[src/rtl/nx_ctrl_fabric_pkg.sv]
// ----------------------------------------------------------------------------
// nx_ctrl_fabric_pkg
// Shared types for the multi-instance control fabric.
//   fabric_state_t : outbound merge FSM state
//     ARB    - choosing the next response source round-robin
//     LOCKED - forwarding the rest of a multi-beat packet from one channel
// ----------------------------------------------------------------------------
package nx_ctrl_fabric_pkg;

  typedef enum logic {
    ARB    = 1'b0,
    LOCKED = 1'b1
  } fabric_state_t;

endpackage

[src/rtl/nx_rr_arbiter.sv]
// ----------------------------------------------------------------------------
// nx_rr_arbiter
// Round-robin selector. It picks the first set request at or above an
// internal rotating pointer, wrapping modulo N. The pointer moves to
// winner+1 when 'advance' is strobed.
// Ports:
//   clk, rst_n  : clock, asynchronous active-low reset (pointer -> 0)
//   req         : request vector
//   advance     : move the pointer past the current winner
//   win_idx     : winner index (0 when no request)
//   win_onehot  : winner as a one-hot vector (0 when no request)
//   win_valid   : at least one request is set
// ----------------------------------------------------------------------------
module nx_rr_arbiter #(
  parameter int N     = 4,
  parameter int IDX_W = $clog2(N)
) (
  input  logic             clk,
  input  logic             rst_n,
  input  logic [N-1:0]     req,
  input  logic             advance,
  output logic [IDX_W-1:0] win_idx,
  output logic [N-1:0]     win_onehot,
  output logic             win_valid
);

  logic [IDX_W-1:0] ptr_q;
  logic [IDX_W-1:0] cand;

  // Walk the requests starting at the pointer; the modulo keeps the wrap
  // correct for channel counts that are not a power of two.
  always_comb begin
    win_idx    = '0;
    win_onehot = '0;
    win_valid  = 1'b0;
    cand       = '0;
    for (int i = 0; i < N; i++) begin
      cand = IDX_W'((int'(ptr_q) + i) % N);
      if (!win_valid && req[cand]) begin
        win_valid        = 1'b1;
        win_idx          = cand;
        win_onehot[cand] = 1'b1;
      end
    end
  end

  // Pointer register: rotate just past whoever was served.
  always_ff @(posedge clk or negedge rst_n) begin
    if (!rst_n) begin
      ptr_q <= '0;
    end else if (advance) begin
      ptr_q <= (int'(win_idx) == N - 1) ? '0 : win_idx + IDX_W'(1);
    end
  end

endmodule

[src/rtl/nx_ctrl_fabric.sv]
// ----------------------------------------------------------------------------
// nx_ctrl_fabric
// Fans one host control stream out to CHANNELS instances (unicast by target
// or broadcast), merges their multi-beat response packets back to the host
// round-robin without interleaving, and aggregates per-instance status.
// Ports:
//   i_clk, i_rst                : clock, asynchronous active-low reset
//   i_ctrl_in_*/o_ctrl_in_ready : host request stream (data, target, bcast)
//   o_chan_in_*/i_chan_in_ready : per-channel request streams
//   i_chan_out_*/o_chan_out_ready : per-channel response streams
//   o_ctrl_out_*/i_ctrl_out_ready : merged host response stream
//   i_chan_active/idle/trigger  : per-instance status
//   o_status_active/idle/trigger: registered aggregate status
//   o_err_target                : pulse after a unicast to a missing channel
// ----------------------------------------------------------------------------
module nx_ctrl_fabric
  import nx_ctrl_fabric_pkg::*;
#(
  parameter int CHANNELS = 4,
  parameter int REQ_W    = 32,
  parameter int RSP_W    = 32,
  parameter int TGT_W    = $clog2(CHANNELS)
) (
  input  logic                      i_clk,
  input  logic                      i_rst,
  input  logic [REQ_W-1:0]          i_ctrl_in_data,
  input  logic [TGT_W-1:0]          i_ctrl_in_target,
  input  logic                      i_ctrl_in_bcast,
  input  logic                      i_ctrl_in_valid,
  output logic                      o_ctrl_in_ready,
  output logic [CHANNELS*REQ_W-1:0] o_chan_in_data,
  output logic [CHANNELS-1:0]       o_chan_in_valid,
  input  logic [CHANNELS-1:0]       i_chan_in_ready,
  input  logic [CHANNELS*RSP_W-1:0] i_chan_out_data,
  input  logic [CHANNELS-1:0]       i_chan_out_last,
  input  logic [CHANNELS-1:0]       i_chan_out_valid,
  output logic [CHANNELS-1:0]       o_chan_out_ready,
  output logic [RSP_W-1:0]          o_ctrl_out_data,
  output logic                      o_ctrl_out_last,
  output logic                      o_ctrl_out_valid,
  input  logic                      i_ctrl_out_ready,
  input  logic [CHANNELS-1:0]       i_chan_active,
  input  logic [CHANNELS-1:0]       i_chan_idle,
  input  logic [CHANNELS-1:0]       i_chan_trigger,
  output logic                      o_status_active,
  output logic                      o_status_idle,
  output logic                      o_status_trigger,
  output logic                      o_err_target
);

  // Inbound state
  logic [REQ_W-1:0]    req_q;
  logic [CHANNELS-1:0] pend_q, pend_d;
  logic                in_accept, tgt_bad;

  // Outbound state
  fabric_state_t       state_q, state_d;
  logic [TGT_W-1:0]    grant_q, grant_d;
  logic [CHANNELS-1:0] grant_oh, arb_req, win_oh;
  logic [TGT_W-1:0]    win_idx;
  logic                win_valid, free, out_xfer, beat_last;
  logic [RSP_W-1:0]    beat_data;
  logic [RSP_W-1:0]    rsp_beat [CHANNELS];

  // ---------------- Inbound fan-out ----------------

  // Ready whenever every still-pending channel takes its copy this cycle,
  // so a new request can follow the previous one back-to-back. The reset
  // term keeps the handshake outputs at 0 while the fabric is held in reset.
  assign o_ctrl_in_ready = i_rst & ~|(pend_q & ~i_chan_in_ready);
  assign in_accept       = i_ctrl_in_valid & o_ctrl_in_ready;
  assign tgt_bad         = !i_ctrl_in_bcast && (int'(i_ctrl_in_target) >= CHANNELS);
  assign o_chan_in_valid = pend_q;
  assign o_chan_in_data  = {CHANNELS{req_q}};

  // Next pending mask: drop bits that handed off, and let a fresh accept
  // overwrite the mask outright.
  always_comb begin
    pend_d = pend_q & ~i_chan_in_ready;
    if (in_accept) begin
      if (i_ctrl_in_bcast) begin
        pend_d = '1;
      end else if (tgt_bad) begin
        pend_d = '0;
      end else begin
        pend_d = CHANNELS'(1) << i_ctrl_in_target;
      end
    end
  end

  // Request hold, pending mask and the bad-target error pulse.
  always_ff @(posedge i_clk or negedge i_rst) begin
    if (!i_rst) begin
      req_q        <= '0;
      pend_q       <= '0;
      o_err_target <= 1'b0;
    end else begin
      pend_q       <= pend_d;
      o_err_target <= in_accept & tgt_bad;
      if (in_accept) begin
        req_q <= i_ctrl_in_data;
      end
    end
  end

  // ---------------- Outbound merge ----------------

  for (genvar g = 0; g < CHANNELS; g++) begin : g_unpack
    assign rsp_beat[g] = i_chan_out_data[g*RSP_W +: RSP_W];
  end

  assign free     = ~o_ctrl_out_valid | i_ctrl_out_ready;
  assign grant_oh = CHANNELS'(1) << grant_q;

  // While locked only the granted channel is offered to the arbiter, so the
  // arbiter's winner is always the channel actually being served and its
  // pointer advance lands on grant+1 at the end of the packet.
  assign arb_req = (state_q == LOCKED) ? (i_chan_out_valid & grant_oh) : i_chan_out_valid;

  nx_rr_arbiter #(
    .N     (CHANNELS),
    .IDX_W (TGT_W)
  ) u_arb (
    .clk        (i_clk),
    .rst_n      (i_rst),
    .req        (arb_req),
    .advance    (out_xfer & beat_last),
    .win_idx    (win_idx),
    .win_onehot (win_oh),
    .win_valid  (win_valid)
  );

  assign o_chan_out_ready = {CHANNELS{i_rst & free}} &
                            ((state_q == LOCKED) ? grant_oh : win_oh);
  assign out_xfer  = win_valid & free;
  assign beat_last = i_chan_out_last[win_idx];
  assign beat_data = rsp_beat[win_idx];

  // Lock onto a channel after a non-final beat; release on its last beat.
  always_comb begin
    state_d = state_q;
    grant_d = grant_q;
    case (state_q)
      ARB: begin
        if (out_xfer && !beat_last) begin
          state_d = LOCKED;
          grant_d = win_idx;
        end
      end
      LOCKED: begin
        if (out_xfer && beat_last) begin
          state_d = ARB;
        end
      end
      default: state_d = ARB;
    endcase
  end

  // FSM registers and the host-side output slice. The slice only moves
  // when it is free, which holds data stable under host backpressure.
  always_ff @(posedge i_clk or negedge i_rst) begin
    if (!i_rst) begin
      state_q          <= ARB;
      grant_q          <= '0;
      o_ctrl_out_data  <= '0;
      o_ctrl_out_last  <= 1'b0;
      o_ctrl_out_valid <= 1'b0;
    end else begin
      state_q <= state_d;
      grant_q <= grant_d;
      if (free) begin
        o_ctrl_out_valid <= out_xfer;
        if (out_xfer) begin
          o_ctrl_out_data <= beat_data;
          o_ctrl_out_last <= beat_last;
        end
      end
    end
  end

  // ---------------- Status aggregation ----------------

  // One-cycle registered reduction of the per-instance status bits.
  always_ff @(posedge i_clk or negedge i_rst) begin
    if (!i_rst) begin
      o_status_active  <= 1'b0;
      o_status_idle    <= 1'b0;
      o_status_trigger <= 1'b0;
    end else begin
      o_status_active  <= |i_chan_active;
      o_status_idle    <= &i_chan_idle;
      o_status_trigger <= |i_chan_trigger;
    end
  end

endmodule

[config.mk]
export PLATFORM = asap7
export DESIGN_NAME = nx_ctrl_fabric
export DESIGN_NICKNAME = d
export VERILOG_FILES = /design/src/rtl/nx_ctrl_fabric_pkg.sv /design/src/rtl/nx_rr_arbiter.sv /design/src/rtl/nx_ctrl_fabric.sv
export SDC_FILE = /design/constraint.sdc
export NUM_CORES = 1
export LEC_CHECK = 0
export BUFFER_PORTS_ARGS = -buffer_cell BUFx2_ASAP7_75t_R
export CELL_PAD_IN_SITES_DETAIL_PLACEMENT = 0
export CELL_PAD_IN_SITES_GLOBAL_PLACEMENT = 1
export CORE_MARGIN = 2
export CORE_UTILIZATION = 36
export CORNER = BC
export CTS_CLUSTER_DIAMETER = 40
export DETAILED_ROUTE_END_ITERATION = 12
export GPL_ROUTABILITY_DRIVEN = 0
export GPL_TIMING_DRIVEN = 0
export PLACE_DENSITY = 0.95
export SLEW_MARGIN = 20
export SYNTH_ARGS = -nofsm -noshare
export SYNTH_HDL_FRONTEND = slang
export SYNTH_SLANG_ARGS = --single-unit
[constraint.sdc]
# times in ps, capacitances in fF
create_clock -name i_clk -period 920 [get_ports i_clk]
set_clock_uncertainty 20 [all_clocks]
set_input_delay 230 -clock i_clk [delete_from_list [all_inputs] [get_ports i_clk]]
set_output_delay 230 -clock i_clk [all_outputs]
set_load 1 [all_outputs]
==> flow_summary.json, run 1 <==
{
  "dpl.hpwl_mm": 2.495,
  "critPathArrivalTime_ps": 427,
  "vdd_ir_drop_max_uv": 2166,
  "area_delta_synth_final_pct": 45.25,
  "ys_seq_area_share_pct": 37.61,
  "pin_count": 366,
  "drv_cap": 0,
  "min_from": "o_ctrl_out_last",
  "worst_r2r_endpoint": "o_ctrl_out_data[25]",
  "crit_path_end_kind": "primary output",
  "cp_slowest_cell": "BUFx3",
  "grt-ovfl-total": 0,
  "power.density_nw_per_um2": 8189,
  "utilization_pct": 53.32,
  "vias": 7524,
  "cts_setup_buffers": 0,
  "ys_ff_latch": 78,
  "fp.dieW_um": 18.78,
  "drv_slew": 0,
  "worstPathMaxFanout": 10,
  "worst_pin_slew_ps": 86.57,
  "min_path_type": "register to register",
  "grt_pass1_vias": 6942,
  "initial_utilization_pct": 36.71,
  "path_clk_slew_ps": 20,
  "wl_per_cell_um": 2.338,
  "design.final.nets": 1315,
  "r2r_slack_ps": 626,
  "r2r_start": "grant_q[1]",
  "post-route-period-util_pct": 73.54,
  "cts_htree_levels": 3,
  "postRouteAntennaNets": 0,
  "cts_sinks": 78,
  "cts_tree": "done",
  "status": "finished clean",
  "setup_violations": 0,
  "worstSetupPathType": "primary input to primary output",
  "avgViaCountPerCell": 6.082,
  "syn-instance-count": 670,
  "coreArea_um2": 214.2,
  "drc": 0,
  "ctsHoldBuffers": 0,
  "clk_latency_ps": 48,
  "rsz0062_at_grt": "no",
  "cp_top_family": "buffers and inverters",
  "cts.path.max_buffers": 2,
  "finalHoldViolCount": 0,
  "finalWirelength_mm": 2.892,
  "slowest_delay_ps": 30,
  "post-route-min-period_ps": 676.6,
  "dieArea_um2": 352.6,
  "synthDistinctLibCells": 33,
  "die_h_um": 18.78,
  "port-buffer-count": 364,
  "grt_max_degree": 35,
  "drt_iter0_markers": 166,
  "holdPathStages": 1,
  "cts-root-buf": "BUFx4",
  "ctsResizeCount": 0,
  "holdPathEnd": "o_ctrl_out_last",
  "grt_pass1_wl_mm": 4.100,
  "cp-start-kind": "primary input",
  "fmax_mhz": 1478,
  "yosys_warnings": 1,
  "syn_area_per_cell_um2": 0.1173,
  "cts_buffers": 9,
  "antennaDiodeCount": 0,
  "first_pass_iters": 3,
  "required_ps": 670,
  "tns_ps": 0,
  "layout-drive-gt1-share_pct": 55.98,
  "synth_area_um2": 78.62,
  "ff2ff_path_depth": 7,
  "crit_buf_inv": 4,
  "crit_path_cell_trace": "BUFx2, AND2x2, AO32x1, AOI221x1, BUFx3, BUFx4f, AND3x1, AO21x1, AND2x2, BUFx2",
  "placementRows": 54,
  "max_slew_margin_pct": 72.95,
  "fill_cells": 1292,
  "leakage_nw": 61.52,
  "grt_use_total_pct": 9.458
}
[where the power goes]
part / total [W] / internal [W] / switching (W)
registers: 0.000218 / 0.000187 / 0.0000305
logic: 0.000632 / 0.000338 / 0.000294
clock network: 0.0000855 / 0.0000350 / 0.0000505
[per-stage QoR]
stage          cells  total power, W  instance area, um2  hold slack, ps  setup slack [ps]
6_report        1237       0.0009351               114.2           19.40             243.4
5_1_grt         1237       0.0009728               114.2           21.24             237.1
4_1_cts         1237       0.0009417               114.2           19.84             244.5
3_5_place_dp    1221       0.0008577               112.3           19.76             245.3
3_3_place_gp    1219       0.0008525               111.7           18.28             218.9
2_1_floorplan    747       0.0006724               81.98           17.06             292.9
[layout by cell type (no fill, tap or decap)]
cell / count
OA21x2: 6
OR3x1: 21
AO21x1: 69
AO21x2: 7
TIEHIx1: 78
BUFx12: 1
NAND3x2: 1
BUFx2: 491
AOI211x1: 1
CKINVDCx5p33: 1
NAND2x1: 23
INVx5: 1
BUFx4: 9
AO221x1: 3
AO32x1: 6
DFFASRHQNx1: 78
OAI21x1: 5
AND2x2: 75
TIELOx1: 1
AO221x2: 1
INVx3: 3
OA22x2: 1
NAND2x2: 1
OAI22x1: 1
OR4x1: 17
AND3x1: 67
INVx1: 85
AOI22x1: 2
XNOR2x2: 1
INVx4: 1
AOI21x1: 4
AOI221x1: 1
BUFx16f: 2
BUFx3: 3
OA211x2: 19
BUFx4f: 2
OA222x2: 1
AND4x1: 2
BUFx6f: 5
NOR2x1: 33
[logic make-up after synthesis]
logic type	after synthesis	synth area share, %
AOI/OAI and AO/OA	127	16.62
DFF	78	37.61
and+or+nand+nor	240	27.39
xor gates and xnor gates	1	0.2040
buffers and inverters	222	18.06
other	2	0.1113
[flip-flops by register name, indices dropped and copies added (netlist names), 2 cells and up]
| register | count |
|---|---|
| o_ctrl_out_data | 32 |
| req_q | 32 |
| o_chan_in_valid | 4 |
| grant_q | 2 |
| u_arb.ptr_q | 2 |
[cells in the mapped netlist]
| library cell | n | share of area, % |
|---|---|---|
| NAND2x1 | 23 | 2.6 |
| AND3x1 | 67 | 7.5 |
| AO221x2 | 1 | 0.20 |
| BUFx6f | 5 | 0.93 |
| AO21x1 | 69 | 7.7 |
| AOI221x1 | 1 | 0.26 |
| BUFx3 | 3 | 0.33 |
| AND2x2 | 75 | 8.3 |
| OA211x2 | 19 | 2.8 |
| BUFx4f | 2 | 0.30 |
| OA22x2 | 1 | 0.19 |
| TIEHIx1 | 1 | 0.056 |
| INVx1 | 85 | 4.7 |
| AOI22x1 | 2 | 0.37 |
| OA222x2 | 1 | 0.22 |
| AO221x1 | 3 | 0.56 |
| NAND3x2 | 1 | 0.37 |
| OR4x1 | 17 | 2.2 |
| XNOR2x2 | 1 | 0.20 |
| NAND2x2 | 1 | 0.19 |
| NOR2x1 | 33 | 3.7 |
| OA21x2 | 6 | 0.78 |
| DFFASRHQNx1 | 78 | 38 |
| AO32x1 | 6 | 0.89 |
| AND4x1 | 2 | 0.26 |
| AOI211x1 | 1 | 0.22 |
| BUFx2 | 127 | 12 |
| OAI22x1 | 1 | 0.19 |
| AO21x2 | 7 | 0.91 |
| TIELOx1 | 1 | 0.056 |
| OAI21x1 | 5 | 0.74 |
| OR3x1 | 21 | 2.3 |
| AOI21x1 | 4 | 0.59 |
[area by class of cell]
class | count | area, um2 | area share [%]
plain buffers | 137 | 10.48 | 9.180
clock buffers | 10 | 1.152 | 1.009
clock inverters | 6 | 0.7290 | 0.6384
inverters | 85 | 3.718 | 3.256
multi-input cells | 368 | 34.76 | 30.44
flip-flops and latches | 78 | 29.57 | 25.89
well taps | 108 | 3.149 | 2.758
tie cells | 79 | 3.455 | 3.026
repair buffers | 366 | 27.18 | 23.80
[worst max path at each step]
stage	slack, ps	endpoint	from	cells after the start
floorplan	293	o_chan_out_ready[3]	i_chan_out_valid[0]	8
global placement	219	o_ctrl_in_ready	i_rst	4
detailed placement	245	o_chan_out_ready[3]	i_chan_out_valid[0]	10
CTS	244	o_chan_out_ready[3]	i_chan_out_valid[0]	10
global route	237	o_chan_out_ready[3]	i_chan_out_valid[0]	10
finish	243	o_chan_out_ready[3]	i_chan_out_valid[0]	10
[worst register-to-register path, stage delays in order, from the launching register on]
cell	delay [ps]
DFFASRHQNx1	60
NOR2x1	23
OA21x2	26
AO221x1	32
OA22x2	33
NAND2x1	30
BUFx2	31
OA211x2	26
[layer usage]
layer | wire (um) | up-vias | track usage (%)
M5 | 260 | 0 | 4.894
M6 | 0 | 0 | 0
M4 | 550 | 179 | 7.242
M2 | 932 | 3787 | 18.49
M1 | - | 2920 | -
M3 | 1149 | 638 | 16.52
M7 | 0 | - | 0
Note: power is estimated with default switching activity, not from simulation.
==> run 2, diff against run 1 <==
--- a/config.mk
+++ b/config.mk
@@ -9,13 +9,13 @@
 export CELL_PAD_IN_SITES_DETAIL_PLACEMENT = 0
 export CELL_PAD_IN_SITES_GLOBAL_PLACEMENT = 1
 export CORE_MARGIN = 2
-export CORE_UTILIZATION = 36
+export CORE_UTILIZATION = 33
 export CORNER = BC
 export CTS_CLUSTER_DIAMETER = 40
 export DETAILED_ROUTE_END_ITERATION = 12
 export GPL_ROUTABILITY_DRIVEN = 0
 export GPL_TIMING_DRIVEN = 0
-export PLACE_DENSITY = 0.95
+export PLACE_DENSITY = 0.91
 export SLEW_MARGIN = 20
 export SYNTH_ARGS = -nofsm -noshare
 export SYNTH_HDL_FRONTEND = slang
==> constraint.sdc (replaced) <==
# times in ps, capacitances in fF
create_clock -name i_clk -period 628 [get_ports i_clk]
set_clock_uncertainty 20 [all_clocks]
set_input_delay 157 -clock i_clk [delete_from_list [all_inputs] [get_ports i_clk]]
set_output_delay 157 -clock i_clk [all_outputs]
set_load 1 [all_outputs]
==> run 2 against run 1 <==
Effect of this change:
- clock-buffer cell count unchanged
- critical path depth did not move
- critical endpoint unchanged
- non-clock buffer count stayed put
==> flow_summary.json, run 2 (synthesis results as in run 1) <==
{
  "worst_pin_slew_ps": 65.68,
  "drc": 0,
  "cp_top_family": "buffers and inverters",
  "cts-root-buf": "BUFx4",
  "mostFrequentLayoutCells": "BUFx2 (492), INVx1 (85), DFFASRHQNx1 (78), TIEHIx1 (78), AND2x2 (75)",
  "initial_utilization_pct": 33.90,
  "max_slew_margin_pct": 79.48,
  "drt_iter0_markers": 126,
  "cp_slowest_cell": "BUFx3",
  "wl_m4_um": 489,
  "cts_buffers": 9,
  "post-route-min-period_ps": 531.9,
  "design.final.nets": 1315,
  "wl_m2_mm": 1.061,
  "required_ps": 451,
  "crit_path_end_kind": "primary output",
  "combPwrFrac_pct": 68.1,
  "path_clk_slew_ps": 19,
  "placementRows": 56,
  "coreArea_um2": 231.9,
  "grt-ovfl-total": 0,
  "antennaDiodeCount": 0,
  "cts_setup_buffers": 0,
  "finalWirelength_mm": 2.942,
  "internal_power_w": 0.0008117,
  "avgViaCountPerCell": 6.052,
  "crit_buf_inv": 4,
  "status": "finished clean",
  "setup_violations": 0,
  "totalPowerFinal_w": 0.001362,
  "fp.dieW_um": 19.43,
  "grt_max_degree": 34,
  "fill_cells": 1376,
  "layout_commonest_cell": "BUFx2",
  "dpl.hpwl_mm": 2.517,
  "slowest_delay_ps": 31,
  "grt_pass1_wl_mm": 4.254,
  "area_delta_synth_final_pct": 44.96,
  "power.density_nw_per_um2": 11950,
  "post-route-period-util_pct": 84.69,
  "fmax_mhz": 1880,
  "cts_sinks": 78,
  "leakage_nw": 61.36,
  "finalHoldViolCount": 0,
  "wl_m3_mm": 1.142,
  "clockPowerShare_pct": 8.4,
  "ctsResizeCount": 0,
  "worstPathMaxFanout": 10,
  "dieArea_um2": 377.7,
  "postRouteAntennaNets": 0,
  "timing.final.ws_setup_ps": 96.13,
  "cts.path.max_buffers": 2,
  "crit_path_cell_trace": "BUFx2, AND2x2, AO32x1, AOI221x1, BUFx3, BUFx4f, AND3x1, AO21x1, AND2x2, BUFx2",
  "cp-start-kind": "primary input",
  "worstSetupPathType": "primary input to primary output",
  "grt_pass1_vias": 6887,
  "vdd_ir_drop_max_uv": 2627,
  "pin_count": 366,
  "final_cell_area_um2": 114.0,
  "first_pass_iters": 4,
  "netSwitchingFraction_pct": 40.39,
  "grt_use_total_pct": 8.979,
  "ctsHoldBuffers": 0,
  "critPathArrivalTime_ps": 355,
  "min_path_type": "register to register",
  "port-buffer-count": 364,
  "p_switching_w": 0.0005501,
  "layout-drive-gt1-share_pct": 55.98,
  "pwr-share-seq_pct": 23.4,
  "drv_slew": 0,
  "dpl_cell_area_um2": 112.4,
  "rsz0062_at_grt": "no",
  "drv_cap": 0,
  "die_h_um": 19.43,
  "cts_htree_levels": 3,
  "tns_ps": 0,
  "clk_latency_ps": 48,
  "place_ws_ps": 97.62,
  "cts_tree": "done",
  "vias": 7510,
  "wl_per_cell_um": 2.371
}
[run 2: changes by cell type in the layout (fill, tap and decap cells not counted)]
cell / before / now
BUFx12: 1 / 0
BUFx2: 491 / 492
CKINVDCx5p33: 1 / 0
INVx3: 3 / 1
INVx4: 1 / 3
INVx5: 1 / 2
[run 2: layer usage]
metal | track usage (%) | share of wire, %
M4 | 6.745 | 17
M7 | 0 | 0
M2 | 18.56 | 36
M5 | 4.581 | 8.4
M6 | 0 | 0
M3 | 14.96 | 39
[run 2: stage by stage]
stage / util (%) / cells / hold slack, ps
floorplan: - / 747 / 17.06
global placement: 48.21 / 1223 / 18.24
detailed placement: 48.48 / 1225 / 18.62
CTS: 49.14 / 1241 / 19.35
global route: 49.14 / 1241 / 21.00
finish: 49.14 / 1241 / 19.45
[run 2: worst register-to-register path, stage delays in order (launching register included)]
cell	delay (ps)
DFFASRHQNx1	59
NOR2x1	24
OA21x2	27
AO221x1	32
OA22x2	32
NAND2x1	32
BUFx2	33
OA211x2	26
[run 2: layout make-up]
type | instances | area (um2) | area share (%)
Tap cell | 112 | 3.266 | 2.866
Timing Repair Buffer | 366 | 27.18 | 23.85
Inverter | 85 | 3.718 | 3.263
Multi-Input combinational cell | 368 | 34.76 | 30.50
Clock inverter | 6 | 0.5395 | 0.4734
Clock buffer | 10 | 0.9914 | 0.8700
Sequential cell | 78 | 29.57 | 25.95
Tie cell | 79 | 3.455 | 3.032
Buffer | 137 | 10.48 | 9.199
[run 2: worst paths after layout]
check,startpoint,to,slack (ps),cells after the start
setup / recovery,i_chan_out_valid[0],o_chan_out_ready[3],96,10
hold / removal,o_ctrl_out_last,o_ctrl_out_last,19,1
setup reg to reg,grant_q[1],o_ctrl_out_data[15],332,7
hold reg to reg,o_ctrl_out_last,o_ctrl_out_last,19,1
max in group asynchronous,i_rst,req_q[18],433,2
min in group asynchronous,i_rst,o_ctrl_out_data[18],95,1
[run 2: power by group through the flow]
| stage | Combinational [W] | Sequential [W] | Clock (W) |
|---|---|---|---|
| floorplan | 0.000666 | 0.000319 | 0 |
| global placement | 0.000931 | 0.000324 | 0 |
| detailed placement | 0.000936 | 0.000324 | 0 |
| CTS | 0.000938 | 0.000319 | 0.000118 |
| global route | 0.000974 | 0.000323 | 0.000124 |
| finish | 0.000928 | 0.000319 | 0.000115 |
==> run 3, diff against run 2 <==
--- a/config.mk
+++ b/config.mk
@@ -9,13 +9,13 @@
 export CELL_PAD_IN_SITES_DETAIL_PLACEMENT = 0
 export CELL_PAD_IN_SITES_GLOBAL_PLACEMENT = 1
 export CORE_MARGIN = 2
-export CORE_UTILIZATION = 33
+export CORE_UTILIZATION = 30
 export CORNER = BC
 export CTS_CLUSTER_DIAMETER = 40
 export DETAILED_ROUTE_END_ITERATION = 12
 export GPL_ROUTABILITY_DRIVEN = 0
 export GPL_TIMING_DRIVEN = 0
-export PLACE_DENSITY = 0.91
+export PLACE_DENSITY = 0.87
 export SLEW_MARGIN = 20
 export SYNTH_ARGS = -nofsm -noshare
 export SYNTH_HDL_FRONTEND = slang
==> constraint.sdc (replaced) <==
# times in ps, capacitances in fF
create_clock -name i_clk -period 450 [get_ports i_clk]
set_clock_uncertainty 20 [all_clocks]
set_input_delay 112.5 -clock i_clk [delete_from_list [all_inputs] [get_ports i_clk]]
set_output_delay 112.5 -clock i_clk [all_outputs]
set_load 1 [all_outputs]
==> run 3 against run 2 <==
Effect of this change:
- core utilization down 4.5 points
- die area is 7.9% higher
- setup slack got worse by 86 ps
- global-route usage down 0.45 points
- non-clock buffer count up 4
- cell area rose by 0.50%
- sequential power up 39%
- total power rose by 41%
- sequential share of layout area decreased by 0.13 points
- register-to-register slack got worse by 180 ps
- critical endpoint is now o_chan_out_ready[2]
- largest cell class unchanged
==> flow_summary.json, run 3 (synthesis results as in run 1) <==
{
  "dpl.hpwl_mm": 2.560,
  "post-route-period-util_pct": 97.72,
  "grt_pass1_vias": 6980,
  "r2r_slack_ps": 156,
  "grt_use_total_pct": 8.534,
  "cp.depth": 9,
  "finalWirelength_mm": 3.017,
  "setup_violations": 0,
  "required_ps": 318,
  "tns_ps": 0,
  "postRouteAntennaNets": 0,
  "clk_latency_ps": 49,
  "antennaDiodeCount": 0,
  "cts-root-buf": "BUFx4",
  "wl_m4_um": 523,
  "totalPowerFinal_w": 0.001919,
  "worstSetupPathType": "register to primary output",
  "dieArea_um2": 407.5,
  "cts_tree": "done",
  "dpl_cell_area_um2": 112.6,
  "layout_commonest_cell": "BUFx2",
  "coreArea_um2": 256.3,
  "port-buffer-count": 364,
  "crit_path_cell_trace": "BUFx6f, AO21x2, AO32x1, AO221x2, BUFx2, BUFx3, AND3x1, OA21x2, BUFx2",
  "crit_path_end_kind": "primary output",
  "ctsHoldBuffers": 0,
  "mostFrequentLayoutCells": "BUFx2 (492), INVx1 (85), DFFASRHQNx1 (78), TIEHIx1 (78), AND2x2 (75)",
  "cts_sinks": 78,
  "wl_m2_mm": 1.026,
  "path_clk_slew_ps": 19,
  "fmax_mhz": 2274,
  "drv_cap": 0,
  "vdd_ir_drop_max_uv": 4438,
  "initial_utilization_pct": 30.67,
  "post-route-min-period_ps": 439.8,
  "ff2ff_path_depth": 7,
  "layout-drive-gt1-share_pct": 56.22,
  "worstPathMaxFanout": 10,
  "fp.dieW_um": 20.19,
  "grt_pass1_wl_mm": 4.339,
  "drc": 0,
  "avgViaCountPerCell": 6.011,
  "max_slew_margin_pct": 64.50,
  "worst_pin_slew_ps": 113.6,
  "area_delta_synth_final_pct": 45.68,
  "holdPathStages": 1,
  "placementRows": 59,
  "design.final.nets": 1319,
  "final_cell_area_um2": 114.5,
  "pin_count": 366,
  "first_pass_iters": 4,
  "drv_slew": 0,
  "grt_max_degree": 32,
  "cp_top_family": "compound AO/OA/AOI/OAI gates",
  "critPathArrivalTime_ps": 307,
  "rsz0062_at_grt": "no",
  "cts_buffers": 9,
  "power.density_nw_per_um2": 16750,
  "cp-start-kind": "register",
  "wl_per_cell_um": 2.412,
  "cts.path.max_buffers": 2,
  "leakage_nw": 61.75,
  "vias": 7520,
  "grt-ovfl-total": 0,
  "finalHoldViolCount": 0,
  "min_path_type": "register to register",
  "cp_slowest_cell": "DFFASRHQNx1",
  "cts_htree_levels": 3,
  "status": "finished clean",
  "crit_buf_inv": 4,
  "die_h_um": 20.19,
  "wl_m3_mm": 1.188,
  "slowest_delay_ps": 49,
  "cpMostUsedCell": "BUFx2",
  "drt_iter0_markers": 227
}
[run 3: cell count changes in the layout (fill, tap and decap cells not counted), sizes merged]
cell and delta:
BUF +4
[run 3: repair_timing]
| item | in CTS | in global routing |
|---|---|---|
| setup endpoints to repair | 1 | 2 |
| setup buffers | 1 | 3 |
| pin swaps | 0 | 0 |
| resized for setup | 0 | 2 |
[run 3: per-layer routing]
metal  vias to the layer above  global-route usage (%)  share of wire, %
M1                        2928                       -                 -
M2                        3817                   17.07                34
M3                         613                   14.55                39
M4                         162                   6.332                17
M5                           0                   4.662               9.2
M6                           0                       0                 0
M7                           -                       0                 0
[run 3: final timing paths]
path | start | to
worst max-delay path | state_q | o_chan_out_ready[2]
worst min-delay path | o_ctrl_out_last | o_ctrl_out_last
worst max register to register | grant_q[1] | o_ctrl_out_data[15]
worst min register to register | o_ctrl_out_last | o_ctrl_out_last
max in group asynchronous | i_rst | req_q[26]
min in group asynchronous | i_rst | o_ctrl_out_valid
[run 3: cell type report]
type,count,area (um2)
Inverter,85,3.718
Sequential cell,78,29.57
Multi-Input combinational cell,368,34.77
Fill cell,1461,141.8
Tie cell,79,3.455
Tap cell,118,3.441
Clock inverter,6,0.5395
Clock buffer,10,0.9914
Timing Repair Buffer,370,27.53
Buffer,137,10.51
[run 3: metrics by stage]
stage | setup WS (ps) | util [%] | hold slack, ps | cells
after floorplan | 57.86 | - | 17.06 | 747
after global placement | -19.71 | 43.68 | 18.30 | 1229
after detailed placement | 7.662 | 43.93 | 20.08 | 1231
after CTS | 2.701 | 44.56 | 20.62 | 1248
after global routing | 0.4682 | 44.68 | 21.71 | 1251
final | 10.24 | 44.68 | 20.51 | 1251
[run 3: report_power, final]
group	switching [W]	leakage [nW]	internal [W]	total, W
Combinational	0.000609	51.5	0.000702	0.00131
Clock	0.000103	1.14	0.0000596	0.000163
Sequential	0.0000620	9.08	0.000382	0.000444
